### src/rtl/clk_meter_pkg.sv
// clk_meter_pkg
//   Shared types and helpers for clk_period_meter.
//   - meter_state_e : measurement FSM states (SEEK, MEASURE)
//   - LOCK_W        : width of the lock match counter (holds LOCK_CNT up to 15)
//   - DIFF_W        : working width of abs_diff (covers any CNT_W up to 32)
//   - abs_diff()    : unsigned |a - b| without wrap-around
package clk_meter_pkg;

  typedef enum logic {
    SEEK    = 1'b0,
    MEASURE = 1'b1
  } meter_state_e;

  localparam int LOCK_W = 4;
  localparam int DIFF_W = 32;

  // Subtract the smaller value from the larger one so the result never
  // wraps, whatever the order of the operands.
  function automatic logic [DIFF_W-1:0] abs_diff(input logic [DIFF_W-1:0] a,
                                                 input logic [DIFF_W-1:0] b);
    return (a > b) ? (a - b) : (b - a);
  endfunction

endpackage

### src/rtl/edge_sync.sv
// edge_sync
//   Brings the asynchronous slow clock into the i_clk domain through two
//   flops. A third flop keeps the previous synchronised value, so single-cycle
//   edge strobes can be formed from it.
// Ports
//   i_clk      system clock
//   i_reset_n  asynchronous active-low reset
//   i_sig      asynchronous input
//   s1         synchronised level (second flop)
//   rise       1 for one cycle after s1 goes 0 -> 1
//   fall       1 for one cycle after s1 goes 1 -> 0
module edge_sync (
  input  logic i_clk,
  input  logic i_reset_n,
  input  logic i_sig,
  output logic s1,
  output logic rise,
  output logic fall
);

  logic s0;
  logic s1_d;

  // NOTE: clocked state always uses non-blocking (<=). With it, every flop
  // samples the value from before the edge, so the chain delays i_sig by one
  // stage per flop. Blocking (=) would let the value ripple through the whole
  // chain in one cycle.
  always_ff @(posedge i_clk or negedge i_reset_n) begin
    if (!i_reset_n) begin
      s0   <= 1'b0;
      s1   <= 1'b0;
      s1_d <= 1'b0;
    end else begin
      s0   <= i_sig;
      s1   <= s0;
      s1_d <= s1;
    end
  end

  assign rise = s1 & ~s1_d;
  assign fall = ~s1 & s1_d;

endmodule

### src/rtl/clk_period_meter.sv
// clk_period_meter
//   Measures the period of a slow clock (i_sig) in i_clk cycles. Optionally
//   it also measures the high time. It reports lock once consecutive periods
//   agree to within TOL cycles.
//   Optional feature macro: CLK_METER_DUTY_EN. When it is defined, the block
//   also measures the high time and reports it on o_high. When it is not
//   defined, o_high is tied to 0.
// Parameters
//   CNT_W     counter width. The all-ones value is the timeout threshold.
//   LOCK_CNT  consecutive matching periods needed for lock (1..15)
//   TOL       largest period-to-period difference that still counts as a match
// Ports
//   i_clk      system clock
//   i_reset_n  asynchronous active-low reset
//   i_clr      synchronous clear: return to SEEK and drop lock. o_period is held.
//   i_sig      asynchronous slow clock under measurement
//   o_period   last measured rising-to-rising period
//   o_high     last measured high time (0 when the duty feature is absent)
//   o_valid    1-cycle pulse in the cycle o_period takes a new value
//   o_locked   period stable for LOCK_CNT consecutive matches
//   o_timeout  1-cycle pulse when no rising edge arrives within 2^CNT_W-1 cycles
module clk_period_meter
  import clk_meter_pkg::*;
#(
  parameter int CNT_W    = 16,
  parameter int LOCK_CNT = 4,
  parameter int TOL      = 1
) (
  input  logic             i_clk,
  input  logic             i_reset_n,
  input  logic             i_clr,
  input  logic             i_sig,
  output logic [CNT_W-1:0] o_period,
  output logic [CNT_W-1:0] o_high,
  output logic             o_valid,
  output logic             o_locked,
  output logic             o_timeout
);

  localparam logic [CNT_W-1:0]  CNT_MAX  = '1;
  localparam logic [CNT_W-1:0]  CNT_ONE  = CNT_W'(1);
  localparam logic [LOCK_W-1:0] LOCK_TGT = LOCK_W'(LOCK_CNT);

  logic s1;
  logic rise;
  logic fall;

  edge_sync u_edge_sync (
    .i_clk    (i_clk),
    .i_reset_n(i_reset_n),
    .i_sig    (i_sig),
    .s1       (s1),
    .rise     (rise),
    .fall     (fall)
  );

  meter_state_e      state_q, state_d;
  logic [CNT_W-1:0]  cnt_q, cnt_d;
  logic [LOCK_W-1:0] match_q, match_d;
  logic [CNT_W-1:0]  period_d;
  logic              locked_d;
  logic              valid_d;
  logic              timeout_d;
  logic [DIFF_W-1:0] diff;

  // NOTE: every signal written here gets its default first. Then no path
  // through the case can leave a signal unassigned, and no latch is inferred.
  always_comb begin
    state_d   = state_q;
    cnt_d     = cnt_q;
    match_d   = match_q;
    period_d  = o_period;
    locked_d  = o_locked;
    valid_d   = 1'b0;
    timeout_d = 1'b0;
    diff      = abs_diff(DIFF_W'(cnt_q), DIFF_W'(o_period));

    if (i_clr) begin
      // Clear overrides any edge or timeout seen in the same cycle.
      state_d  = SEEK;
      cnt_d    = '0;
      match_d  = '0;
      locked_d = 1'b0;
    end else begin
      unique case (state_q)
        SEEK: begin
          // The first rise only opens a measurement window. It has no
          // earlier edge to measure from, so no period is reported.
          cnt_d = '0;
          if (rise) begin
            state_d = MEASURE;
            cnt_d   = CNT_ONE;
          end
        end

        MEASURE: begin
          if (rise) begin
            period_d = cnt_q;
            valid_d  = 1'b1;
            cnt_d    = CNT_ONE;
            if (diff <= DIFF_W'(TOL)) begin
              match_d  = (match_q >= LOCK_TGT) ? LOCK_TGT : match_q + LOCK_W'(1);
              locked_d = (match_d == LOCK_TGT);
            end else begin
              match_d  = '0;
              locked_d = 1'b0;
            end
          end else if (cnt_q == CNT_MAX) begin
            // No edge within the full counter range: treat the clock as lost.
            timeout_d = 1'b1;
            period_d  = '0;
            locked_d  = 1'b0;
            match_d   = '0;
            cnt_d     = '0;
            state_d   = SEEK;
          end else begin
            cnt_d = cnt_q + CNT_ONE;
          end
        end

        default: state_d = SEEK;
      endcase
    end
  end

  always_ff @(posedge i_clk or negedge i_reset_n) begin
    if (!i_reset_n) begin
      state_q   <= SEEK;
      cnt_q     <= '0;
      match_q   <= '0;
      o_period  <= '0;
      o_locked  <= 1'b0;
      o_valid   <= 1'b0;
      o_timeout <= 1'b0;
    end else begin
      state_q   <= state_d;
      cnt_q     <= cnt_d;
      match_q   <= match_d;
      o_period  <= period_d;
      o_locked  <= locked_d;
      o_valid   <= valid_d;
      o_timeout <= timeout_d;
    end
  end

`ifdef CLK_METER_DUTY_EN
  logic [CNT_W-1:0] hcnt_q;

  // The rise cycle already counts as the first high cycle. So when the fall
  // is seen, hcnt holds the number of i_clk cycles that s1 was high.
  always_ff @(posedge i_clk or negedge i_reset_n) begin
    if (!i_reset_n) begin
      hcnt_q <= '0;
      o_high <= '0;
    end else begin
      if (rise) begin
        hcnt_q <= CNT_ONE;
      end else if (s1 && (hcnt_q != CNT_MAX)) begin
        hcnt_q <= hcnt_q + CNT_ONE;
      end

      if (timeout_d) begin
        o_high <= '0;
      end else if (!i_clr && (state_q == MEASURE) && fall) begin
        o_high <= hcnt_q;
      end
    end
  end
`else
  logic unused_duty_inputs;
  assign unused_duty_inputs = s1 | fall;
  assign o_high = '0;
`endif

endmodule

### config.mk
export PLATFORM = ihp-sg13g2
export DESIGN_NAME = clk_period_meter
export DESIGN_NICKNAME = d
export VERILOG_FILES = /design/src/rtl/clk_meter_pkg.sv /design/src/rtl/edge_sync.sv /design/src/rtl/clk_period_meter.sv
export SDC_FILE = /design/constraint.sdc
export NUM_CORES = 1
export LEC_CHECK = 0
export BUFFER_PORTS_ARGS = -buffer_cell sg13g2_buf_1
export CORE_ASPECT_RATIO = 1.1
export CORE_MARGIN = 25
export CORE_UTILIZATION = 35
export CTS_CLUSTER_DIAMETER = 100
export CTS_CLUSTER_SIZE = 4
export DETAILED_ROUTE_END_ITERATION = 8
export GPL_TIMING_DRIVEN = 0
export PLACE_DENSITY_LB_ADDON = 0.25
export SKIP_CTS_REPAIR_TIMING = 1
export SLEW_MARGIN = 20
export SYNTH_ARGS = -nofsm -noshare
export SYNTH_HDL_FRONTEND = slang
export SYNTH_SLANG_ARGS = --single-unit
### constraint.sdc
create_clock -name i_clk -period 3.13 [get_ports i_clk]
set_input_delay 0.4695 -clock i_clk [delete_from_list [all_inputs] [get_ports i_clk]]
set_output_delay 0.4695 -clock i_clk [all_outputs]
set_load 0.005 [all_outputs]
### ihp-sg13g2_excerpts/config.mk
# Some lines of ihp-sg13g2/config.mk
# A value set with ?= is a default, which the design's own settings replace.
export DONT_USE_CELLS += \
sg13g2_lgcp_1 \
sg13g2_sighold \
sg13g2_slgcp_1 \
sg13g2_dfrbp_2
export IO_PLACER_V ?= Metal2
export IO_PLACER_H ?= Metal3
export CORE_MARGIN ?= 17.5
export PLACE_DENSITY ?= 0.65
export MIN_ROUTING_LAYER    ?= Metal2
export MAX_ROUTING_LAYER    ?= Metal5
### ihp-sg13g2_excerpts/tech.lef
# Some lines of ihp-sg13g2/lef/sg13g2_tech.lef
LAYER Metal2
  TYPE ROUTING ;
  DIRECTION VERTICAL ;
  PITCH 0.48 ;
  WIDTH 0.20 ;
END Metal2
LAYER Metal3
  TYPE ROUTING ;
  DIRECTION HORIZONTAL ;
  PITCH 0.42 ;
  WIDTH 0.20 ;
END Metal3
LAYER Metal4
  TYPE ROUTING ;
  DIRECTION VERTICAL ;
  PITCH 0.48 ;
  WIDTH 0.20 ;
END Metal4
LAYER Metal5
  TYPE ROUTING ;
  DIRECTION HORIZONTAL ;
  PITCH 0.42 ;
  WIDTH 0.20 ;
END Metal5
# Some lines of ihp-sg13g2/lef/sg13g2_stdcell.lef
SITE CoreSite
  CLASS CORE ;
  SIZE 0.48 BY 3.78 ;
END CoreSite
### ihp-sg13g2_excerpts/setRC.tcl
# Some lines of ihp-sg13g2/setRC.tcl
# kohm/um and pF/um, for estimates until the routed wires are extracted.
set_layer_rc -layer Metal2 -resistance 2.53519E-03 -capacitance 1.69121E-04
set_layer_rc -layer Metal3 -resistance 1.54329E-03 -capacitance 1.82832E-04
set_layer_rc -layer Metal4 -resistance 6.31424E-04 -capacitance 1.66454E-04
set_layer_rc -layer Metal5 -resistance 6.84051E-04 -capacitance 8.57431E-05
set_wire_rc -signal -resistance 2.07259E-03 -capacitance 1.73072E-04
set_wire_rc -clock -resistance 2.48603E-03 -capacitance 1.44812E-04
### ihp-sg13g2_excerpts/cells.lib
/* An excerpt, not the whole library; the values are those that the flow read. Cells: for some kinds
   of gate, the type with the most total area after synthesis of run 1. It also covers part of the
   worst setup path after synthesis of run 1. Delay tables are given for some arcs of that path. Of
   an arc's conditions, only those that set its delay on the path are kept. The other tables are
   samples, cut to their first index points. Everything else is left out. */
/* ihp-sg13g2/lib/sg13g2_stdcell_typ_1p20V_25C.lib */
library (sg13g2_stdcell_typ_1p20V_25C) {
  delay_model : table_lookup;
  capacitive_load_unit (1,pf);
  leakage_power_unit : "1pW";
  time_unit : "1ns";
  voltage_unit : "1V";
  nom_temperature : 25;
  nom_voltage : 1.2;
  operating_conditions (sg13g2_stdcell_typ_1p20V_25C) {
    process : 1;
    temperature : 25;
    voltage : 1.2;
  }
  lu_table_template (TIMING_DELAY_7x7ds1) {
    variable_1 : input_net_transition;
    variable_2 : total_output_net_capacitance;
  }
  power_lut_template (passive_POWER_7x1ds1) {
    variable_1 : input_transition_time;
  }
  cell (sg13g2_a21oi_1) {
    area : 9.072;
    cell_leakage_power : 114.477;
    pin (Y) {
      direction : "output";
      function : "!((A1*A2)+B1)";
      max_capacitance : 0.3;
    }
    pin (A1) {
      direction : "input";
      capacitance : 0.00301392;
      rise_capacitance : 0.00298592;
      fall_capacitance : 0.00304192;
    }
    pin (A2) {
      direction : "input";
      capacitance : 0.00304949;
      rise_capacitance : 0.00309582;
      fall_capacitance : 0.00300316;
    }
    pin (B1) {
      direction : "input";
      capacitance : 0.00287829;
      rise_capacitance : 0.0029488;
      fall_capacitance : 0.00280779;
    }
  }
  cell (sg13g2_buf_16) {
    area : 45.36;
    pin (X) {
      direction : "output";
      function : "A";
      max_capacitance : 4.8;
      timing () {
        related_pin : "A";
        timing_sense : positive_unate;
        timing_type : combinational;
        cell_rise (TIMING_DELAY_7x7ds1) {
          index_1 ("0.0186, 0.0966, 0.174, 0.3294, 0.6408, 1.263, 2.5074");
          index_2 ("0.001, 0.3744, 0.624, 1.0368, 1.728, 2.88, 4.8");
          values ( \
            "0.0559696, 0.129942, 0.174003, 0.246122, 0.366899, 0.567565, 0.901839", \
            "0.09361, 0.168776, 0.212744, 0.284899, 0.405533, 0.606663, 0.940961", \
            "0.118026, 0.195208, 0.238981, 0.311206, 0.431669, 0.632459, 0.966917", \
            "0.153532, 0.234971, 0.278392, 0.350112, 0.470125, 0.670778, 1.00496", \
            "0.20233, 0.294003, 0.336776, 0.408536, 0.527923, 0.72739, 1.06152", \
            "0.267844, 0.375442, 0.419163, 0.490642, 0.60992, 0.808407, 1.14129", \
            "0.357741, 0.487835, 0.534002, 0.609052, 0.728364, 0.926306, 1.25873" \
          );
        }
      }
    }
    pin (A) {
      direction : "input";
      capacitance : 0.0170499;
      rise_capacitance : 0.0173358;
      fall_capacitance : 0.016764;
    }
  }
  cell (sg13g2_dfrbpq_1) {
    area : 48.9888;
    cell_leakage_power : 510.516;
    pin (Q) {
      direction : "output";
      function : "IQ";
      max_capacitance : 0.3;
    }
    pin (CLK) {
      direction : "input";
      capacitance : 0.00276968;
      rise_capacitance : 0.00296935;
      fall_capacitance : 0.00253673;
      internal_power () {
        rise_power (passive_POWER_7x1ds1) {
          index_1 ("0.0186, 0.0966");
          values ( \
            "0.0110468, 0.0106605" \
          );
        }
      }
    }
    pin (D) {
      direction : "input";
      capacitance : 0.00141962;
      rise_capacitance : 0.00140953;
      fall_capacitance : 0.00142972;
    }
    pin (RESET_B) {
      direction : "input";
      capacitance : 0.00508666;
      rise_capacitance : 0.00509659;
      fall_capacitance : 0.00507838;
    }
    ff (IQ,IQN) {
      clear : "RESET_B'";
      clocked_on : "CLK";
      next_state : "D";
    }
  }
  cell (sg13g2_mux2_1) {
    area : 18.144;
    pin (X) {
      direction : "output";
      function : "(!S*A0)+(S*A1)";
      max_capacitance : 0.3;
      timing () {
        related_pin : "S";
        timing_sense : negative_unate;
        timing_type : combinational;
        when : "(A0 * !A1)";
        cell_fall (TIMING_DELAY_7x7ds1) {
          index_1 ("0.0186, 0.0966, 0.174, 0.3294, 0.6408, 1.263, 2.5074");
          index_2 ("0.001, 0.0234, 0.039, 0.0648, 0.108, 0.18, 0.3");
          values ( \
            "0.138607, 0.204684, 0.240811, 0.299048, 0.395457, 0.555442, 0.821987", \
            "0.171992, 0.237997, 0.274246, 0.332492, 0.428918, 0.58914, 0.855724", \
            "0.193266, 0.259153, 0.295551, 0.353757, 0.450214, 0.610351, 0.876965", \
            "0.223782, 0.289763, 0.326061, 0.384371, 0.480781, 0.640974, 0.90745", \
            "0.268417, 0.334422, 0.370815, 0.429111, 0.525507, 0.685743, 0.952196", \
            "0.330238, 0.396961, 0.433315, 0.491585, 0.588106, 0.748273, 1.01484", \
            "0.412935, 0.481315, 0.517845, 0.576458, 0.672935, 0.833431, 1.0999" \
          );
        }
      }
    }
    pin (A0) {
      direction : "input";
      capacitance : 0.00278055;
      rise_capacitance : 0.00282301;
      fall_capacitance : 0.00273808;
    }
    pin (A1) {
      direction : "input";
      capacitance : 0.00288461;
      rise_capacitance : 0.0029269;
      fall_capacitance : 0.00284232;
    }
    pin (S) {
      direction : "input";
      capacitance : 0.00505031;
      rise_capacitance : 0.00509659;
      fall_capacitance : 0.00500403;
    }
  }
  cell (sg13g2_nor2_1) {
    area : 7.2576;
    cell_leakage_power : 82.9235;
    pin (Y) {
      direction : "output";
      function : "!(A+B)";
      max_capacitance : 0.3;
    }
    pin (A) {
      direction : "input";
      capacitance : 0.00304068;
      rise_capacitance : 0.00301218;
      fall_capacitance : 0.00306918;
    }
    pin (B) {
      direction : "input";
      capacitance : 0.00291906;
      rise_capacitance : 0.00299277;
      fall_capacitance : 0.00284534;
    }
  }
  cell (sg13g2_xnor2_1) {
    area : 14.5152;
    cell_leakage_power : 194.767;
    pin (Y) {
      direction : "output";
      function : "!(A^B)";
      max_capacitance : 0.3;
    }
    pin (A) {
      direction : "input";
      capacitance : 0.00562179;
      rise_capacitance : 0.00565498;
      fall_capacitance : 0.0055886;
    }
    pin (B) {
      direction : "input";
      capacitance : 0.00508831;
      rise_capacitance : 0.00510961;
      fall_capacitance : 0.00506701;
    }
  }
  cell (sg13g2_xor2_1) {
    area : 14.5152;
    pin (X) {
      direction : "output";
      function : "(A^B)";
      max_capacitance : 0.3;
      timing () {
        related_pin : "A";
        timing_sense : positive_unate;
        timing_type : combinational;
        when : "!B";
        cell_rise (TIMING_DELAY_7x7ds1) {
          index_1 ("0.0186, 0.0966, 0.174, 0.3294, 0.6408, 1.263, 2.5074");
          index_2 ("0.001, 0.0234, 0.039, 0.0648, 0.108, 0.18, 0.3");
          values ( \
            "0.0718354, 0.20564, 0.296091, 0.445045, 0.694123, 1.10901, 1.8009", \
            "0.108702, 0.241829, 0.332504, 0.481608, 0.731002, 1.14627, 1.83807", \
            "0.133612, 0.266107, 0.356604, 0.505868, 0.755481, 1.17018, 1.86198", \
            "0.170334, 0.302101, 0.392365, 0.541445, 0.790967, 1.2063, 1.8977", \
            "0.222817, 0.356297, 0.446345, 0.594935, 0.844276, 1.25952, 1.95092", \
            "0.293503, 0.432867, 0.521934, 0.669898, 0.91868, 1.33356, 2.0253", \
            "0.387629, 0.541088, 0.629822, 0.776436, 1.02483, 1.43892, 2.13028" \
          );
        }
      }
    }
    pin (A) {
      direction : "input";
      capacitance : 0.00574527;
      rise_capacitance : 0.00581365;
      fall_capacitance : 0.00567688;
    }
    pin (B) {
      direction : "input";
      capacitance : 0.00513561;
      rise_capacitance : 0.00521677;
      fall_capacitance : 0.00505445;
    }
  }
}
# Word level (Yosys, flattened, before mapping)

Cells that the tools add are included.

Bits in registers: 43
Output and inout bits: 35
Input port bits: 4
Logic and storage cells: 58

Reduce and logical (&&, ||, !) cells: 5
Eq/ne operators: 2
Add/sub/neg operators: 4
Magnitude comparators: 3
Bitwise gates (word level): 4
Muxes and demuxes: 30

Operators by type and width:

| kind                                                                                 | number |
|---|---|
| 16-bit two-way mux                                                                   | 5 |
| 16-bit by 16-bit subtractor with 17-bit output                                       | 2 |
| 32-bit by 1-bit <= comparator with 1-bit output (second input constant)              | 1 |
| 32-bit two-way mux                                                                   | 1 |
| 16-bit one-hot mux with 2 select lines                                               | 1 |
| 4-bit two-way mux                                                                    | 6 |
| 16-bit by 1-bit adder with 16-bit output (second input constant)                     | 1 |
| 16-bit equality test (second input constant)                                         | 1 |
| 16-bit greater-than comparator                                                       | 1 |
| 1-bit two-way mux                                                                    | 16 |
| 4-bit by 1-bit adder with 4-bit output (second input constant)                       | 1 |
| 4-bit by 3-bit equality test with 1-bit output (second input constant)               | 1 |
| 4-bit by 3-bit greater-or-equal comparator with 1-bit output (second input constant) | 1 |
| 2-bit nonzero test                                                                   | 2 |
| 1-bit NOT                                                                            | 3 |
| 3-bit AND reduction                                                                  | 1 |
| 3-bit nonzero test                                                                   | 1 |
| 1-bit one-hot mux with 2 select lines                                                | 1 |
| 2-bit AND reduction                                                                  | 1 |
| 1-bit bitwise AND                                                                    | 1 |

# Depth between registers and ports, before layout

Gate-level depths: netlist of run 1.

Depth in word-level cells: 7
Gate-level depth with buffers: 14
Mapped depth without buffers: 11

# Hierarchy

From an unflattened synthesis of run 1, not the netlist that was laid out.

Cells, all modules: 547
Area total of the unflattened synthesis: 6,879.2 sq um

By module, submodules not included:

| module           | seq. area each (sq um) | instances | area each (sq um) | cells an instance |
|---|---|---|---|---|
| clk_period_meter | 1,861.6                | 1         | 6,714.1           | 542 |
| edge_sync        | 147.0                  | 1         | 165.1             | 5 |

# Worst setup path after synthesis of run 1

Ideal clock, no wire load.

Path type: reg2reg
Start: register cnt_q[3]
End: register match_q[0]
Cell stages (with the launch flop): 14
Path slack: 1.100 ns
Data arrival time: 1.900 ns
Setup time: 0.130 ns
Required time: 3.000 ns
Cells stage by stage: dfrbpq_1 buf_16 xor2_1 nand2b_2 nor4_2 o21ai_1 a21o_2 and2_1 buf_8 mux2_1 xnor2_1 nor4_2 nand4_1 o21ai_1

Cells in the longest elaborated chain, start to end: 7
Elaborated cells on any way between the ends: 12
Classes of those cells: add/sub: 2; order compare: 2; eq/ne: 1; mux: 5; reduce/logical: 2

Ends and longest elaborated chain:

| element                                                                                          | line                    | source |
|---|---|---|
| start: declaration                                                                               | clk_period_meter.sv:58  | `logic [CNT_W-1:0] cnt_q, cnt_d;` |
| start signal: assignment                                                                         | clk_period_meter.sv:137 | `cnt_q <= cnt_d;` |
| 16-bit by 16-bit subtractor with 17-bit output or 16-bit greater-than comparator (tied branches) | clk_meter_pkg.sv:21     | `return (a > b) ? (a - b) : (b - a);` |
| 32-bit two-way mux                                                                               | clk_meter_pkg.sv:21     |  |
| 32-bit by 1-bit <= comparator with 1-bit output                                                  | clk_period_meter.sv:101 | `if (diff <= DIFF_W'(TOL)) begin` |
| 4-bit two-way mux                                                                                | clk_period_meter.sv:101 |  |
| 4-bit two-way mux                                                                                | clk_period_meter.sv:97  | `if (rise) begin` |
| 4-bit two-way mux                                                                                | clk_period_meter.sv:85  | `unique case (state_q)` |
| 4-bit two-way mux                                                                                | clk_period_meter.sv:78  | `if (i_clr) begin` |
| end signal: assignment                                                                           | clk_period_meter.sv:138 | `match_q <= match_d;` |
| end: declaration                                                                                 | clk_period_meter.sv:59  | `logic [LOCK_W-1:0] match_q, match_d;` |

Several ways; a longest one is shown, not always the timed one. The select of a mux whose other input is x is not followed.
A chain may end at the register's enable or synchronous reset.

# Worst setup path after layout of run 1

Start: register o_period[4]
End: register match_q[0]

Cells in the longest elaborated chain, start to end: 7
Elaborated cells on any way between the ends: 9
Classes of those cells: add/sub: 2; order compare: 2; mux: 5

Ends and longest elaborated chain:

| element                                                                                          | line                    | source |
|---|---|---|
| start: declaration                                                                               | clk_period_meter.sv:33  | `output logic [CNT_W-1:0] o_period,` |
| start signal: assignment                                                                         | clk_period_meter.sv:139 | `o_period <= period_d;` |
| 16-bit by 16-bit subtractor with 17-bit output or 16-bit greater-than comparator (tied branches) | clk_meter_pkg.sv:21     |  |
| 32-bit two-way mux *                                                                             | clk_meter_pkg.sv:21     |  |
| 32-bit by 1-bit <= comparator with 1-bit output *                                                | clk_period_meter.sv:101 |  |
| 4-bit two-way mux *                                                                              | clk_period_meter.sv:101 |  |
| 4-bit two-way mux *                                                                              | clk_period_meter.sv:97  |  |
| 4-bit two-way mux *                                                                              | clk_period_meter.sv:85  |  |
| 4-bit two-way mux *                                                                              | clk_period_meter.sv:78  |  |

Every way passes the cells marked *; elsewhere a longest branch is shown, timed or not. The select of a mux whose other input is x is not followed.

# The excerpt's cells in the synthesized netlist of run 1

Cells by type:

| cell                          | number | total area (sq um) |
|---|---|---|
| dfrbpq_1                      | 41     | 2,008.5 |
| nor2_1                        | 47     | 341.1 |
| xnor2_1                       | 22     | 319.3 |
| xor2_1                        | 22     | 319.3 |
| a21oi_1                       | 33     | 299.4 |
| mux2_1                        | 9      | 163.3 |
| buf_16                        | 1      | 45.4 |
| types not in the excerpt (30) | 355    | 3,450.1 |
| all cells                     | 530    | 6,946.5 |

# Slew, load and delay along the worst setup path after synthesis of run 1

Ideal clock, no wire load.

Path type: reg2reg
Clock arrival at the launching flip-flop: 0.0000 ns

Arc by arc:

| cell     | pins   | transitions | input transition (ns) | load capacitance (pF) | arc delay (ns) |
|---|---|---|---|---|---|
| dfrbpq_1 | CLK->Q | rise->rise  | 0.0000                | 0.0173                | 0.1948 |
| buf_16   | A->X   | rise->rise  | 0.0798                | 0.0298                | 0.0913 |
| xor2_1   | A->X   | rise->rise  | 0.0242                | 0.0223                | 0.2020 |
| nand2b_2 | A_N->Y | rise->rise  | 0.2104                | 0.0171                | 0.1679 |
| nor4_2   | B->Y   | rise->fall  | 0.0639                | 0.0092                | 0.0584 |
| o21ai_1  | A2->Y  | fall->rise  | 0.0692                | 0.0115                | 0.1533 |
| a21o_2   | A1->X  | rise->rise  | 0.1520                | 0.0142                | 0.1662 |
| and2_1   | A->X   | rise->rise  | 0.0498                | 0.0087                | 0.1030 |
| buf_8    | A->X   | rise->rise  | 0.0495                | 0.0273                | 0.0812 |
| mux2_1   | S->X   | rise->fall  | 0.0284                | 0.0051                | 0.1548 |
| xnor2_1  | B->Y   | fall->fall  | 0.0422                | 0.0058                | 0.1015 |
| nor4_2   | A->Y   | fall->rise  | 0.0659                | 0.0031                | 0.1394 |
| nand4_1  | D->Y   | rise->fall  | 0.0942                | 0.0094                | 0.1763 |
| o21ai_1  | A1->Y  | fall->rise  | 0.1438                | 0.0014                | 0.1097 |

Data arrival time: 1.8997 ns
Required time: 3.0002 ns
Path slack: 1.1005 ns

==> impl_metrics.prom, run 1 <==
# TYPE chip_impl_metric gauge
chip_impl_info{name="run_status",value="finished clean"} 1
chip_impl_metric{name="switchingPower",unit="W"} 0.000266
chip_impl_metric{name="final_hold_viol_count",unit=""} 0
chip_impl_metric{name="port_buffers",unit=""} 21
chip_impl_metric{name="post_synth.cell_area_avg",unit="um2"} 13.1
chip_impl_metric{name="vias",unit=""} 3879
chip_impl_metric{name="pwr-share-clk",unit="%"} 29.7
chip_impl_metric{name="detail_placement_hpwl",unit="um"} 13000
chip_impl_metric{name="final_tns_setup",unit="ns"} 0
chip_impl_metric{name="cap_violations",unit=""} 0
chip_impl_metric{name="floorplan.core_area",unit="um2"} 19200
chip_impl_metric{name="layout-drive-gt1-share",unit="%"} 7.24
chip_impl_info{name="r2r-start",value="o_period[4]"} 1
chip_impl_metric{name="placed_instances",unit=""} 592
chip_impl_metric{name="layout_net_count",unit=""} 607
chip_impl_metric{name="clock_sink_count",unit=""} 41
chip_impl_info{name="startpoint_type",value="register"} 1
chip_impl_info{name="endpoint_kind",value="register"} 1
chip_impl_metric{name="max_frequency",unit="MHz"} 346
chip_impl_metric{name="seq_power_share",unit="%"} 55.7
chip_impl_metric{name="grt_antenna_before_repair",unit=""} 0
chip_impl_metric{name="totalWireLength",unit="um"} 16100
chip_impl_metric{name="drtIter0Drc",unit=""} 241
chip_impl_info{name="reg2reg_to",value="match_q[0]"} 1
chip_impl_metric{name="timing.reg2reg.setup_slack",unit="ns"} 0.24
chip_impl_metric{name="clk_path_buf_depth",unit=""} 2
chip_impl_metric{name="finish.instance_area",unit="um2"} 7660
chip_impl_metric{name="timing.reg2reg.worst_path_depth",unit=""} 15
chip_impl_info{name="synthTopCellsByArea",value="sg13g2_dfrbpq_1 29%, sg13g2_nor2_1 4.9%, sg13g2_xnor2_1 4.6%"} 1
chip_impl_metric{name="grt_first_pass_wirelength",unit="um"} 25400
chip_impl_metric{name="final_max_slew_viol_count",unit=""} 0
chip_impl_metric{name="synthesis.instances",unit=""} 530
chip_impl_metric{name="viasPerCell",unit=""} 6.38
chip_impl_metric{name="hold-worst-slack",unit="ns"} 0.193
chip_impl_metric{name="routedWlPerCell",unit="um"} 26.4
chip_impl_metric{name="die_ar",unit="um2"} 36500
chip_impl_metric{name="final_worst_path_period_need",unit="ns"} 2.89
chip_impl_metric{name="timing.critical_path.buf_inv",unit=""} 4
chip_impl_metric{name="floorplan.die.height",unit="um"} 198
chip_impl_info{name="yosysTopAreaCell",value="sg13g2_dfrbpq_1"} 1
chip_impl_metric{name="seq_area_frac_synth",unit="%"} 28.9
chip_impl_metric{name="clkLatencyLatePin",unit="ns"} 0.18
chip_impl_metric{name="tightestPinTransition",unit="ns"} 0.420
chip_impl_metric{name="tap-cell-count",unit=""} 0
chip_impl_metric{name="grt_max_degree",unit=""} 9
chip_impl_metric{name="comb_power_share",unit="%"} 14.6
chip_impl_metric{name="netlist-cell-type-count",unit=""} 37
chip_impl_metric{name="placed_area",unit="um2"} 7400
chip_impl_metric{name="finalCoreUtilization",unit="%"} 40.0
chip_impl_metric{name="post-synth-top-area-fraction",unit="%"} 28.9
chip_impl_info{name="cp_slowest_cell",value="sg13g2_xnor2_1"} 1
chip_impl_metric{name="cellPowerDensity",unit="nW/um2"} 169
chip_impl_info{name="clock_tree_root_driver_cell",value="sg13g2_buf_8"} 1
chip_impl_info{name="hold_path_class",value="reg -> reg"} 1
chip_impl_metric{name="slew_headroom",unit="%"} 83.2
chip_impl_metric{name="yosysWarnings",unit=""} 1
chip_impl_info{name="ys_top_cells_by_count",value="47 x sg13g2_nor2_1, 41 x sg13g2_dfrbpq_1, 37 x sg13g2_inv_1"} 1
chip_impl_info{name="critical-path-top-delay-family",value="simple AND/OR/NAND/NOR gates"} 1
chip_impl_metric{name="drtAntennaViolNets",unit=""} 0
chip_impl_metric{name="synth.cell_area",unit="um2"} 6950
chip_impl_metric{name="arrival_time_at_the_worst_endpoint",unit="ns"} 2.93
chip_impl_metric{name="ys_ff_latch",unit=""} 41
chip_impl_info{name="grt_setup_unrepaired",value="no"} 1
chip_impl_info{name="hold_path.startpoint",value="u_edge_sync.s0"} 1
chip_impl_metric{name="place.gp.congestion",unit=""} 0.488
chip_impl_metric{name="tritoncts.num_buffers",unit=""} 9
chip_impl_metric{name="post-route-drc-count",unit=""} 0
chip_impl_info{name="yosysMostFrequentCell",value="sg13g2_nor2_1"} 1
chip_impl_metric{name="cts.htree.levels",unit=""} 3
chip_impl_metric{name="floorplan.initialDensity",unit="%"} 36.2
chip_impl_metric{name="worstHoldPathCells",unit=""} 0
chip_impl_metric{name="p_sw_share",unit="%"} 20.6
chip_impl_metric{name="vdd_ir_drop_max",unit="mV"} 2.16
chip_impl_metric{name="cp_data_required_time",unit="ns"} 3.17
chip_impl_metric{name="grt.overflow.total",unit=""} 0
chip_impl_metric{name="power.static_leakage",unit="nW"} 743
chip_impl_metric{name="route.layer.metal2.wl",unit="um"} 7980
chip_impl_metric{name="num_io_pins",unit=""} 39
chip_impl_metric{name="grt_pass1_vias",unit=""} 3912
chip_impl_metric{name="stdcell_count",unit=""} 608
chip_impl_metric{name="clock-skew-final",unit="ns"} 0.00759
chip_impl_metric{name="row_count",unit=""} 38
chip_impl_metric{name="period_utilization_post_route",unit="%"} 92.3
chip_impl_metric{name="num_antenna_cells",unit=""} 0
chip_impl_info{name="cp_cell_sequence",value="buf_8, buf_1, xnor2_1, nand2b_2, nor4_2, o21ai_1, a21o_2, nand2_2, buf_8, buf_1, mux2_1, mux2_2, nor4_2, nand4_1, o21ai_1"} 1
chip_impl_metric{name="cp_max_fo",unit=""} 8
chip_impl_metric{name="flow.area_growth_from_synthesis",unit="%"} 10.2
chip_impl_metric{name="wl_metal4",unit="um"} 936
chip_impl_metric{name="cp_slowest_stage_delay",unit="ns"} 0.26
chip_impl_info{name="synth_flop_cell",value="sg13g2_dfrbpq_1"} 1
chip_impl_info{name="tritoncts",value="built"} 1
chip_impl_metric{name="die-width",unit="um"} 184
chip_impl_metric{name="final-setup-viol-count",unit=""} 0
chip_impl_metric{name="metal3_wirelength",unit="um"} 7100
chip_impl_info{name="critPathKind",value="reg -> reg"} 1
chip_impl_metric{name="groute.usage.overall",unit="%"} 6.05
chip_impl_info{name="timing.hold.worst_endpoint",value="u_edge_sync.s1"} 1
chip_impl_metric{name="p_int",unit="W"} 0.00103
chip_impl_metric{name="firstDrtPassIters",unit=""} 4
chip_impl_metric{name="fanout_violations",unit=""} 0
chip_impl_metric{name="worst_setup_hold_path_clk_slew",unit="ns"} 0.03
## state kept, by name (all words and copies together), names as in the netlist
signal	flops
cnt_q	16
o_period	16
match_q	3
o_timeout	1
o_valid	1
state_q	1
u_edge_sync.s0	1
u_edge_sync.s1	1
u_edge_sync.s1_d	1
## final cells by class
cell class	instances	area [um2]
Buffer	58	642
Multi-Input combinational cell	393	4100
Sequential cell	41	2010
Clock inverter	7	38.1
Timing Repair Buffer	47	341
Fill cell	1267	11500
Inverter	37	201
Clock buffer	9	212
Tie cell	16	116
## logic make-up (layout without fill, tap and decap cells)
logic type	Yosys count	count (layout)	share of synthesized area [%]
buf+inv	95	158	12.1
xor+xnor	44	44	9.19
compound gates	114	114	17.2
other cells	1	16	0.104
flops	41	41	28.9
simple gates	224	224	29.5
mux	11	11	2.93
## worst reg2reg max path: cells and delay by family (launching register included)
family | cells | stage delay [ns]
AO/OA/AOI/OAI | 3 | 0.56
flip-flops | 1 | 0.20
AND/OR/NAND/NOR | 5 | 0.86
XOR/XNOR | 1 | 0.26
buffers and inverters | 4 | 0.51
multiplexers | 2 | 0.37
## worst max path at each step
stage           startpoint     endpoint  cells past startpoint
2_1_floorplan     cnt_q[3]   match_q[0]                     13
3_3_place_gp      cnt_q[0]  o_period[7]                     12
3_5_place_dp      cnt_q[0]  o_period[8]                     14
4_1_cts           cnt_q[0]  o_period[8]                     14
5_1_grt        o_period[4]   match_q[0]                     15
6_report       o_period[4]   match_q[0]                     15
## routing by layer
metal   track usage (%)  share of wire (%)  vias to the layer above
Metal1                -                  -                     1977
Metal2             15.2                 50                     1768
Metal3             9.48                 44                      132
Metal4            0.110                5.8                        2
Metal5                0               0.22                        -
## power by group through the flow
stage | registers, W | clock network (W) | logic [W]
2_1_floorplan | 0.000726 | 0 | 0.000142
3_3_place_gp | 0.000727 | 0 | 0.000180
3_5_place_dp | 0.000726 | 0 | 0.000187
4_1_cts | 0.000719 | 0.000397 | 0.000188
5_1_grt | 0.000719 | 0.000420 | 0.000207
6_report | 0.000719 | 0.000383 | 0.000189
## metrics by stage
step / total power [W] / setup slack, ns
floorplan: 0.000868 / 1.10
global placement: 0.000907 / 0.564
detailed placement: 0.000913 / 0.202
CTS: 0.00130 / 0.183
global route: 0.00135 / 0.00741
finish: 0.00129 / 0.240
## placed cells by master (no fill, tap or decap), types with 3 or more instances in the layout
cell type	n
sg13g2_a21o_1	14
sg13g2_a21oi_1	33
sg13g2_a221oi_1	12
sg13g2_a22oi_1	23
sg13g2_and2_1	4
sg13g2_and3_1	6
sg13g2_buf_1	82
sg13g2_buf_2	9
sg13g2_buf_4	5
sg13g2_buf_8	17
sg13g2_dfrbpq_1	41
sg13g2_inv_1	44
sg13g2_mux2_1	9
sg13g2_nand2_1	36
sg13g2_nand2b_1	24
sg13g2_nand3_1	22
sg13g2_nand3b_1	3
sg13g2_nand4_1	12
sg13g2_nor2_1	47
sg13g2_nor2b_1	23
sg13g2_nor3_1	17
sg13g2_nor4_1	11
sg13g2_nor4_2	4
sg13g2_o21ai_1	31
sg13g2_or2_1	3
sg13g2_or4_1	5
sg13g2_tielo	16
sg13g2_xnor2_1	22
sg13g2_xor2_1	22
Power figures use the tool's default switching activity.
==> run 2: changes to the inputs <==
--- a/config.mk
+++ b/config.mk
@@ -8,7 +8,7 @@
 export BUFFER_PORTS_ARGS = -buffer_cell sg13g2_buf_1
 export CORE_ASPECT_RATIO = 1.1
 export CORE_MARGIN = 25
-export CORE_UTILIZATION = 35
+export CORE_UTILIZATION = 25
 export CTS_CLUSTER_DIAMETER = 100
 export CTS_CLUSTER_SIZE = 4
 export DETAILED_ROUTE_END_ITERATION = 8
==> run 2 against run 1 <==
Net effect: maximum frequency up 0.89%; count of clock-buffer cells in the layout unchanged; critical endpoint is now match_q[2]; power down 0.86%; largest power group unchanged.
==> impl_metrics.prom, run 2 (synthesis results as in run 1) <==
# TYPE chip_impl_metric gauge
chip_impl_metric{name="port_buffers",unit=""} 21
chip_impl_metric{name="max_frequency",unit="MHz"} 349
chip_impl_metric{name="detail_placement_hpwl",unit="um"} 14400
chip_impl_metric{name="worst_setup_hold_path_clk_slew",unit="ns"} 0.03
chip_impl_metric{name="cellPowerDensity",unit="nW/um2"} 167
chip_impl_metric{name="final_hold_viol_count",unit=""} 0
chip_impl_info{name="clock_tree_root_driver_cell",value="sg13g2_buf_8"} 1
chip_impl_metric{name="viasPerCell",unit=""} 6.59
chip_impl_metric{name="row_count",unit=""} 45
chip_impl_metric{name="drtIter0Drc",unit=""} 276
chip_impl_metric{name="cap_violations",unit=""} 0
chip_impl_metric{name="totalWireLength",unit="um"} 17500
chip_impl_metric{name="clock-skew-final",unit="ns"} 0.00192
chip_impl_metric{name="cts.htree.levels",unit=""} 3
chip_impl_metric{name="routedWlPerCell",unit="um"} 28.7
chip_impl_metric{name="vias",unit=""} 4008
chip_impl_info{name="grt_setup_unrepaired",value="no"} 1
chip_impl_info{name="run_status",value="finished clean"} 1
chip_impl_metric{name="cp_data_required_time",unit="ns"} 3.17
chip_impl_metric{name="die_ar",unit="um2"} 47000
chip_impl_metric{name="final_tns_setup",unit="ns"} 0
chip_impl_metric{name="drtAntennaViolNets",unit=""} 0
chip_impl_metric{name="layout-drive-gt1-share",unit="%"} 7.40
chip_impl_metric{name="place.gp.congestion",unit=""} 0.476
chip_impl_info{name="most_common_cell_after_layout_fill_and_taps_aside",value="sg13g2_buf_1"} 1
chip_impl_metric{name="grt_first_pass_wirelength",unit="um"} 27300
chip_impl_metric{name="preCtsSetupSlack",unit="ns"} 0.0693
chip_impl_metric{name="clock_sink_count",unit=""} 41
chip_impl_metric{name="period_utilization_post_route",unit="%"} 91.5
chip_impl_info{name="endpoint_kind",value="register"} 1
chip_impl_metric{name="hold-worst-slack",unit="ns"} 0.195
chip_impl_metric{name="placed_area",unit="um2"} 7390
chip_impl_metric{name="tap-cell-count",unit=""} 0
chip_impl_info{name="cp_cell_sequence",value="buf_8, buf_1, xnor2_1, nand2b_2, nor4_2, o21ai_1, a21o_2, nand2_2, buf_8, buf_1, mux2_1, mux2_2, nor4_2, nand4_1, buf_4, a22oi_1"} 1
chip_impl_metric{name="num_antenna_cells",unit=""} 0
chip_impl_metric{name="tritoncts.num_buffers",unit=""} 9
chip_impl_metric{name="vdd_ir_drop_max",unit="mV"} 2.44
chip_impl_metric{name="die-width",unit="um"} 209
chip_impl_metric{name="slew_headroom",unit="%"} 83.7
chip_impl_metric{name="grt.overflow.total",unit=""} 0
chip_impl_metric{name="clkLatencyLatePin",unit="ns"} 0.17
chip_impl_info{name="critPathKind",value="reg -> reg"} 1
chip_impl_info{name="hold_path_class",value="reg -> reg"} 1
chip_impl_metric{name="groute.usage.overall",unit="%"} 4.96
chip_impl_info{name="startpoint_type",value="register"} 1
chip_impl_metric{name="post-route-drc-count",unit=""} 0
chip_impl_metric{name="cp_max_fo",unit=""} 8
chip_impl_metric{name="final_max_slew_viol_count",unit=""} 0
chip_impl_metric{name="final-setup-viol-count",unit=""} 0
chip_impl_info{name="layout_common_cells",value="81 x sg13g2_buf_1, 47 x sg13g2_nor2_1, 44 x sg13g2_inv_1"} 1
chip_impl_metric{name="final_worst_path_period_need",unit="ns"} 2.86
chip_impl_metric{name="floorplan.die.height",unit="um"} 225
chip_impl_metric{name="post-route-worst-setup-slack",unit="ns"} 0.266
chip_impl_metric{name="p_total",unit="W"} 0.00128
chip_impl_metric{name="grt_pass1_vias",unit=""} 3919
chip_impl_metric{name="fanout_violations",unit=""} 0
chip_impl_info{name="tritoncts",value="built"} 1
chip_impl_metric{name="flow.area_growth_from_synthesis",unit="%"} 10.3
chip_impl_metric{name="tightestPinTransition",unit="ns"} 0.409
chip_impl_info{name="top_regs",value="cnt_q x16, o_period x16, match_q x3"} 1
chip_impl_metric{name="floorplan.core_area",unit="um2"} 26900
chip_impl_metric{name="finish.instance_area",unit="um2"} 7670
chip_impl_metric{name="clk_path_buf_depth",unit=""} 2
chip_impl_metric{name="power.static_leakage",unit="nW"} 1230
chip_impl_metric{name="grt_max_degree",unit=""} 9
chip_impl_metric{name="num_io_pins",unit=""} 39
chip_impl_metric{name="cp_slowest_stage_delay",unit="ns"} 0.27
chip_impl_info{name="cp_slowest_cell",value="sg13g2_xnor2_1"} 1
chip_impl_metric{name="grt_antenna_before_repair",unit=""} 0
chip_impl_metric{name="firstDrtPassIters",unit=""} 4
chip_impl_metric{name="arrival_time_at_the_worst_endpoint",unit="ns"} 2.91
chip_impl_metric{name="floorplan.initialDensity",unit="%"} 25.8
chip_impl_metric{name="layout_net_count",unit=""} 607
## run 2: cell types whose count changed in the layout (fill, tap and decap cells not counted)
cell / change
sg13g2_buf_1: -1
sg13g2_buf_4: +1
## run 2: layout make-up
type                    count  area, um2
plain buffers              58        642
clock buffers               9        212
clock inverters             7       38.1
fillers                  1870      19300
inverters                  37        201
multi-input cells         393       4100
flip-flops and latches     41       2010
tie cells                  16        116
repair buffers             47        348
## run 2: path summary, 6_finish.rpt
check	start	to	slack [ns]	cells past startpoint
min in group asynchronous	i_reset_n	o_period[7]	0.73	2
setup reg to reg	o_period[4]	match_q[2]	0.27	16
hold reg to reg	u_edge_sync.s0	u_edge_sync.s1	0.19	0
setup / recovery	o_period[4]	match_q[2]	0.27	16
hold / removal	u_edge_sync.s0	u_edge_sync.s1	0.19	0
max in group asynchronous	i_reset_n	cnt_q[0]	1.84	4
## run 2: worst max-delay path: cells and delay by family, from the launching register on
family	cells	cell delay, ns
AO/OA/AOI/OAI	3	0.50
XOR/XNOR	1	0.27
buffers and inverters	5	0.67
flip-flops	1	0.19
multiplexers	2	0.36
AND/OR/NAND/NOR	5	0.73
## run 2: per-layer routing
layer | wire (um) | part of all wire [%] | vias to the layer above | track usage (%)
Metal4 | 842 | 4.8 | 0 | 0.0276
Metal3 | 7270 | 42 | 133 | 7.14
Metal1 | - | - | 1974 | -
Metal5 | 0 | 0 | - | 0
Metal2 | 9350 | 54 | 1901 | 13.4
## run 2: per-stage QoR
stage,utilization (%),std cells
3_3_place_gp,26.8,566
5_1_grt,28.5,608
3_5_place_dp,27.4,591
4_1_cts,28.4,607
2_1_floorplan,-,545
6_report,28.5,608
## run 2: power breakdown
part / switching [W] / internal (W)
clock network: 0.000149 / 0.000218
logic: 0.000102 / 0.0000905
registers: 0.00000325 / 0.000717
total: 0.000255 / 0.00102
==> run 3: changes to the inputs <==
--- a/config.mk
+++ b/config.mk
@@ -5,9 +5,10 @@
 export SDC_FILE = /design/constraint.sdc
 export NUM_CORES = 1
 export LEC_CHECK = 0
+export ABC_AREA = 1
 export BUFFER_PORTS_ARGS = -buffer_cell sg13g2_buf_1
 export CORE_ASPECT_RATIO = 1.1
-export CORE_MARGIN = 25
+export CORE_MARGIN = 20
 export CORE_UTILIZATION = 25
 export CTS_CLUSTER_DIAMETER = 100
 export CTS_CLUSTER_SIZE = 4
==> run 3 against run 2 <==
Net effect: area after synthesis down 14%; hold slack better by 0.0011 ns; via count decreased by 20%; combinational power is 6% lower; critical path type unchanged; routed wire length fell by 30%; largest cell class unchanged; maximum frequency up 21%.
==> impl_metrics.prom, run 3 <==
# TYPE chip_impl_metric gauge
chip_impl_metric{name="multiInputGateArea",unit="um2"} 3260
chip_impl_info{name="yosysTopAreaCell",value="sg13g2_dfrbpq_1"} 1
chip_impl_metric{name="arrival_time_at_the_worst_endpoint",unit="ns"} 2.42
chip_impl_info{name="cp_cell_sequence",value="inv_1, nand2_2, and2_1, nand2_2, nor2_2, nand3_1, nand2_2, nand2_2, nand2_2, nand2_2, nand2_2, nand2_2, buf_8, buf_1, o21ai_1, xnor2_1, nor2_2, nand2_1, nor2_2, nand2_2, nand2_2, nand3_1, nand2_1"} 1
chip_impl_metric{name="layout.filler_cells",unit=""} 1660
chip_impl_metric{name="yosysWarnings",unit=""} 1
chip_impl_metric{name="tightestPinTransition",unit="ns"} 0.245
chip_impl_metric{name="power.static_leakage",unit="nW"} 1060
chip_impl_info{name="endpoint_kind",value="register"} 1
chip_impl_info{name="cp_slowest_cell",value="sg13g2_dfrbpq_1"} 1
chip_impl_info{name="ys_top_cells_by_count",value="136 x sg13g2_nand2_1, 64 x sg13g2_inv_1, 45 x sg13g2_nand2_2"} 1
chip_impl_metric{name="detail_placement_hpwl",unit="um"} 10300
chip_impl_metric{name="fanout_violations",unit=""} 0
chip_impl_metric{name="hold-worst-slack",unit="ns"} 0.196
chip_impl_metric{name="synthesis.instances",unit=""} 516
chip_impl_info{name="most_common_cell_after_layout_fill_and_taps_aside",value="sg13g2_nand2_1"} 1
chip_impl_metric{name="post-route-drc-count",unit=""} 0
chip_impl_metric{name="clock-skew-final",unit="ns"} 0.00294
chip_impl_metric{name="placed_area",unit="um2"} 6320
chip_impl_metric{name="cp_max_fo",unit=""} 8
chip_impl_metric{name="clock_sink_count",unit=""} 41
chip_impl_metric{name="post_synth.cell_area_avg",unit="um2"} 11.6
chip_impl_metric{name="final_tns_setup",unit="ns"} 0
chip_impl_info{name="layout_common_cells",value="136 x sg13g2_nand2_1, 71 x sg13g2_inv_1, 52 x sg13g2_buf_1"} 1
chip_impl_metric{name="grt_first_pass_wirelength",unit="um"} 19600
chip_impl_metric{name="row_count",unit=""} 42
chip_impl_metric{name="grt_max_degree",unit=""} 9
chip_impl_info{name="top_regs",value="cnt_q x16, o_period x16, match_q x3"} 1
chip_impl_metric{name="clkLatencyLatePin",unit="ns"} 0.17
chip_impl_metric{name="final_max_slew_viol_count",unit=""} 0
chip_impl_metric{name="vias",unit=""} 3188
chip_impl_metric{name="final-setup-viol-count",unit=""} 0
chip_impl_metric{name="floorplan.core_area",unit="um2"} 23300
chip_impl_metric{name="max_frequency",unit="MHz"} 423
chip_impl_info{name="worst_path_most_repeated_cell",value="sg13g2_nand2_2"} 1
chip_impl_metric{name="die_ar",unit="um2"} 37800
chip_impl_metric{name="post-synth-top-area-fraction",unit="%"} 33.7
chip_impl_metric{name="p_total",unit="W"} 0.00127
chip_impl_metric{name="viasPerCell",unit=""} 5.49
chip_impl_metric{name="floorplan.initialDensity",unit="%"} 25.6
chip_impl_metric{name="num_antenna_cells",unit=""} 0
chip_impl_info{name="tritoncts",value="built"} 1
chip_impl_metric{name="floorplan.die.height",unit="um"} 202
chip_impl_metric{name="finish.instance_area",unit="um2"} 6570
chip_impl_metric{name="clk_path_buf_depth",unit=""} 2
chip_impl_metric{name="routedWlPerCell",unit="um"} 21.0
chip_impl_metric{name="totalWireLength",unit="um"} 12200
chip_impl_metric{name="tritoncts.num_buffers",unit=""} 9
chip_impl_metric{name="firstDrtPassIters",unit=""} 4
chip_impl_metric{name="cp_data_required_time",unit="ns"} 3.19
chip_impl_metric{name="layout-drive-gt1-share",unit="%"} 18.4
chip_impl_metric{name="period_utilization_post_route",unit="%"} 75.5
chip_impl_metric{name="slew_headroom",unit="%"} 90.2
chip_impl_metric{name="grt_pass1_vias",unit=""} 3096
chip_impl_info{name="grt_setup_unrepaired",value="no"} 1
chip_impl_metric{name="preCtsSetupSlack",unit="ns"} 0.730
chip_impl_metric{name="vdd_ir_drop_max",unit="mV"} 3.07
chip_impl_metric{name="drtIter0Drc",unit=""} 149
chip_impl_metric{name="timing.critical_path.buf_inv",unit=""} 3
chip_impl_metric{name="groute.usage.overall",unit="%"} 4.45
chip_impl_info{name="run_status",value="finished clean"} 1
chip_impl_metric{name="synth.cell_area",unit="um2"} 5970
chip_impl_metric{name="timing.reg2reg.setup_slack",unit="ns"} 0.77
chip_impl_info{name="yosysMostFrequentCell",value="sg13g2_nand2_1"} 1
chip_impl_metric{name="flow.area_growth_from_synthesis",unit="%"} 10.2
chip_impl_info{name="critPathKind",value="reg -> reg"} 1
chip_impl_metric{name="cp_slowest_stage_delay",unit="ns"} 0.23
chip_impl_info{name="hold_path_class",value="reg -> reg"} 1
chip_impl_metric{name="seq_area_frac_synth",unit="%"} 33.7
chip_impl_metric{name="cap_violations",unit=""} 0
chip_impl_info{name="clock_tree_root_driver_cell",value="sg13g2_buf_8"} 1
chip_impl_metric{name="die-width",unit="um"} 187
chip_impl_metric{name="final_hold_viol_count",unit=""} 0
chip_impl_metric{name="drtAntennaViolNets",unit=""} 0
chip_impl_info{name="startpoint_type",value="register"} 1
chip_impl_metric{name="tap-cell-count",unit=""} 0
chip_impl_info{name="critical-path-top-delay-family",value="simple AND/OR/NAND/NOR gates"} 1
chip_impl_metric{name="netlist-cell-type-count",unit=""} 28
chip_impl_metric{name="final_worst_path_period_need",unit="ns"} 2.36
chip_impl_info{name="synthTopCellsByArea",value="sg13g2_dfrbpq_1 34%, sg13g2_nand2_1 17%, sg13g2_nand2_2 8.2%"} 1
chip_impl_metric{name="grt.overflow.total",unit=""} 0
chip_impl_metric{name="place.gp.congestion",unit=""} 0.504
chip_impl_metric{name="layout_net_count",unit=""} 580
chip_impl_metric{name="cellPowerDensity",unit="nW/um2"} 193
chip_impl_metric{name="seqCellArea",unit="um2"} 2010
chip_impl_metric{name="worst_setup_hold_path_clk_slew",unit="ns"} 0.03
chip_impl_metric{name="num_io_pins",unit=""} 39
chip_impl_metric{name="grt_antenna_before_repair",unit=""} 0
chip_impl_info{name="synth_flop_cell",value="sg13g2_dfrbpq_1"} 1
chip_impl_metric{name="post-route-worst-setup-slack",unit="ns"} 0.765
chip_impl_metric{name="ys_ff_latch",unit=""} 41
chip_impl_metric{name="port_buffers",unit=""} 22
chip_impl_metric{name="cts.htree.levels",unit=""} 3
==> run 3: changes by cell type after synthesis, moves of 15 or more <==
cell / delta
sg13g2_nor2_2: +25
sg13g2_nand2_2: +44
sg13g2_xor2_1: -22
sg13g2_inv_1: +27
sg13g2_a21oi_1: -15
sg13g2_buf_1: -17
sg13g2_nand2_1: +100
sg13g2_nor2b_1: -21
sg13g2_a22oi_1: -21
sg13g2_nand2b_1: -18
==> run 3: layout make-up <==
cell class	instances	share of cell area, %
Inverter	85	8.00
Multi-Input combinational cell	369	49.5
Sequential cell	41	30.6
Buffer	20	2.57
Tie cell	16	1.77
Clock inverter	7	0.580
Clock buffer	9	3.23
Timing Repair Buffer	34	3.75
==> run 3: power by group <==
part	total (W)	internal [W]	switching (W)
clock network	0.000365	0.000218	0.000146
logic	0.000181	0.0000642	0.000117
registers	0.000721	0.000717	0.00000415
total	0.00127	0.000999	0.000267
==> run 3: metal layers <==
metal / track usage, % / up-vias / wire, um
Metal4: 0 / 0 / 373
Metal1: - / 1715 / -
Metal2: 12.1 / 1416 / 6910
Metal3: 6.36 / 57 / 4940
Metal5: 0 / - / 0
==> run 3: cells by family after synthesis <==
| group | after synthesis | share of synthesized area [%] |
|---|---|---|
| other | 1 | 0.122 |
| and+or+nand+nor | 301 | 43.1 |
| AOI/OAI and AO/OA | 60 | 9.52 |
| xor gates and xnor gates | 8 | 1.95 |
| DFF | 41 | 33.7 |
| buffers and inverters | 105 | 11.6 |
==> run 3: worst reg2reg max path: cells and delay by family (launching register included) <==
family	cells	stage delay (ns)
AND/OR/NAND/NOR	18	1.37
flip-flops	1	0.23
AO/OA/AOI/OAI	1	0.17
buffers and inverters	3	0.36
XOR/XNOR	1	0.10
==> run 3: path summary, 6_finish.rpt <==
check                      depth (start not counted)        endpoint            from
max reg2reg                                       23      match_q[2]     o_period[7]
min reg2reg                                        0  u_edge_sync.s1  u_edge_sync.s0
min in group asynchronous                          2     o_period[4]       i_reset_n
max in group asynchronous                          5        cnt_q[9]       i_reset_n
min                                                0  u_edge_sync.s1  u_edge_sync.s0
max                                               23      match_q[2]     o_period[7]
==> run 3: metrics by stage <==
| step | utilization (%) | instances |
|---|---|---|
| after floorplan | - | 531 |
| after global placement | 26.7 | 553 |
| after detailed placement | 27.1 | 565 |
| after CTS | 28.2 | 581 |
| after global routing | 28.2 | 581 |
| final | 28.2 | 581 |
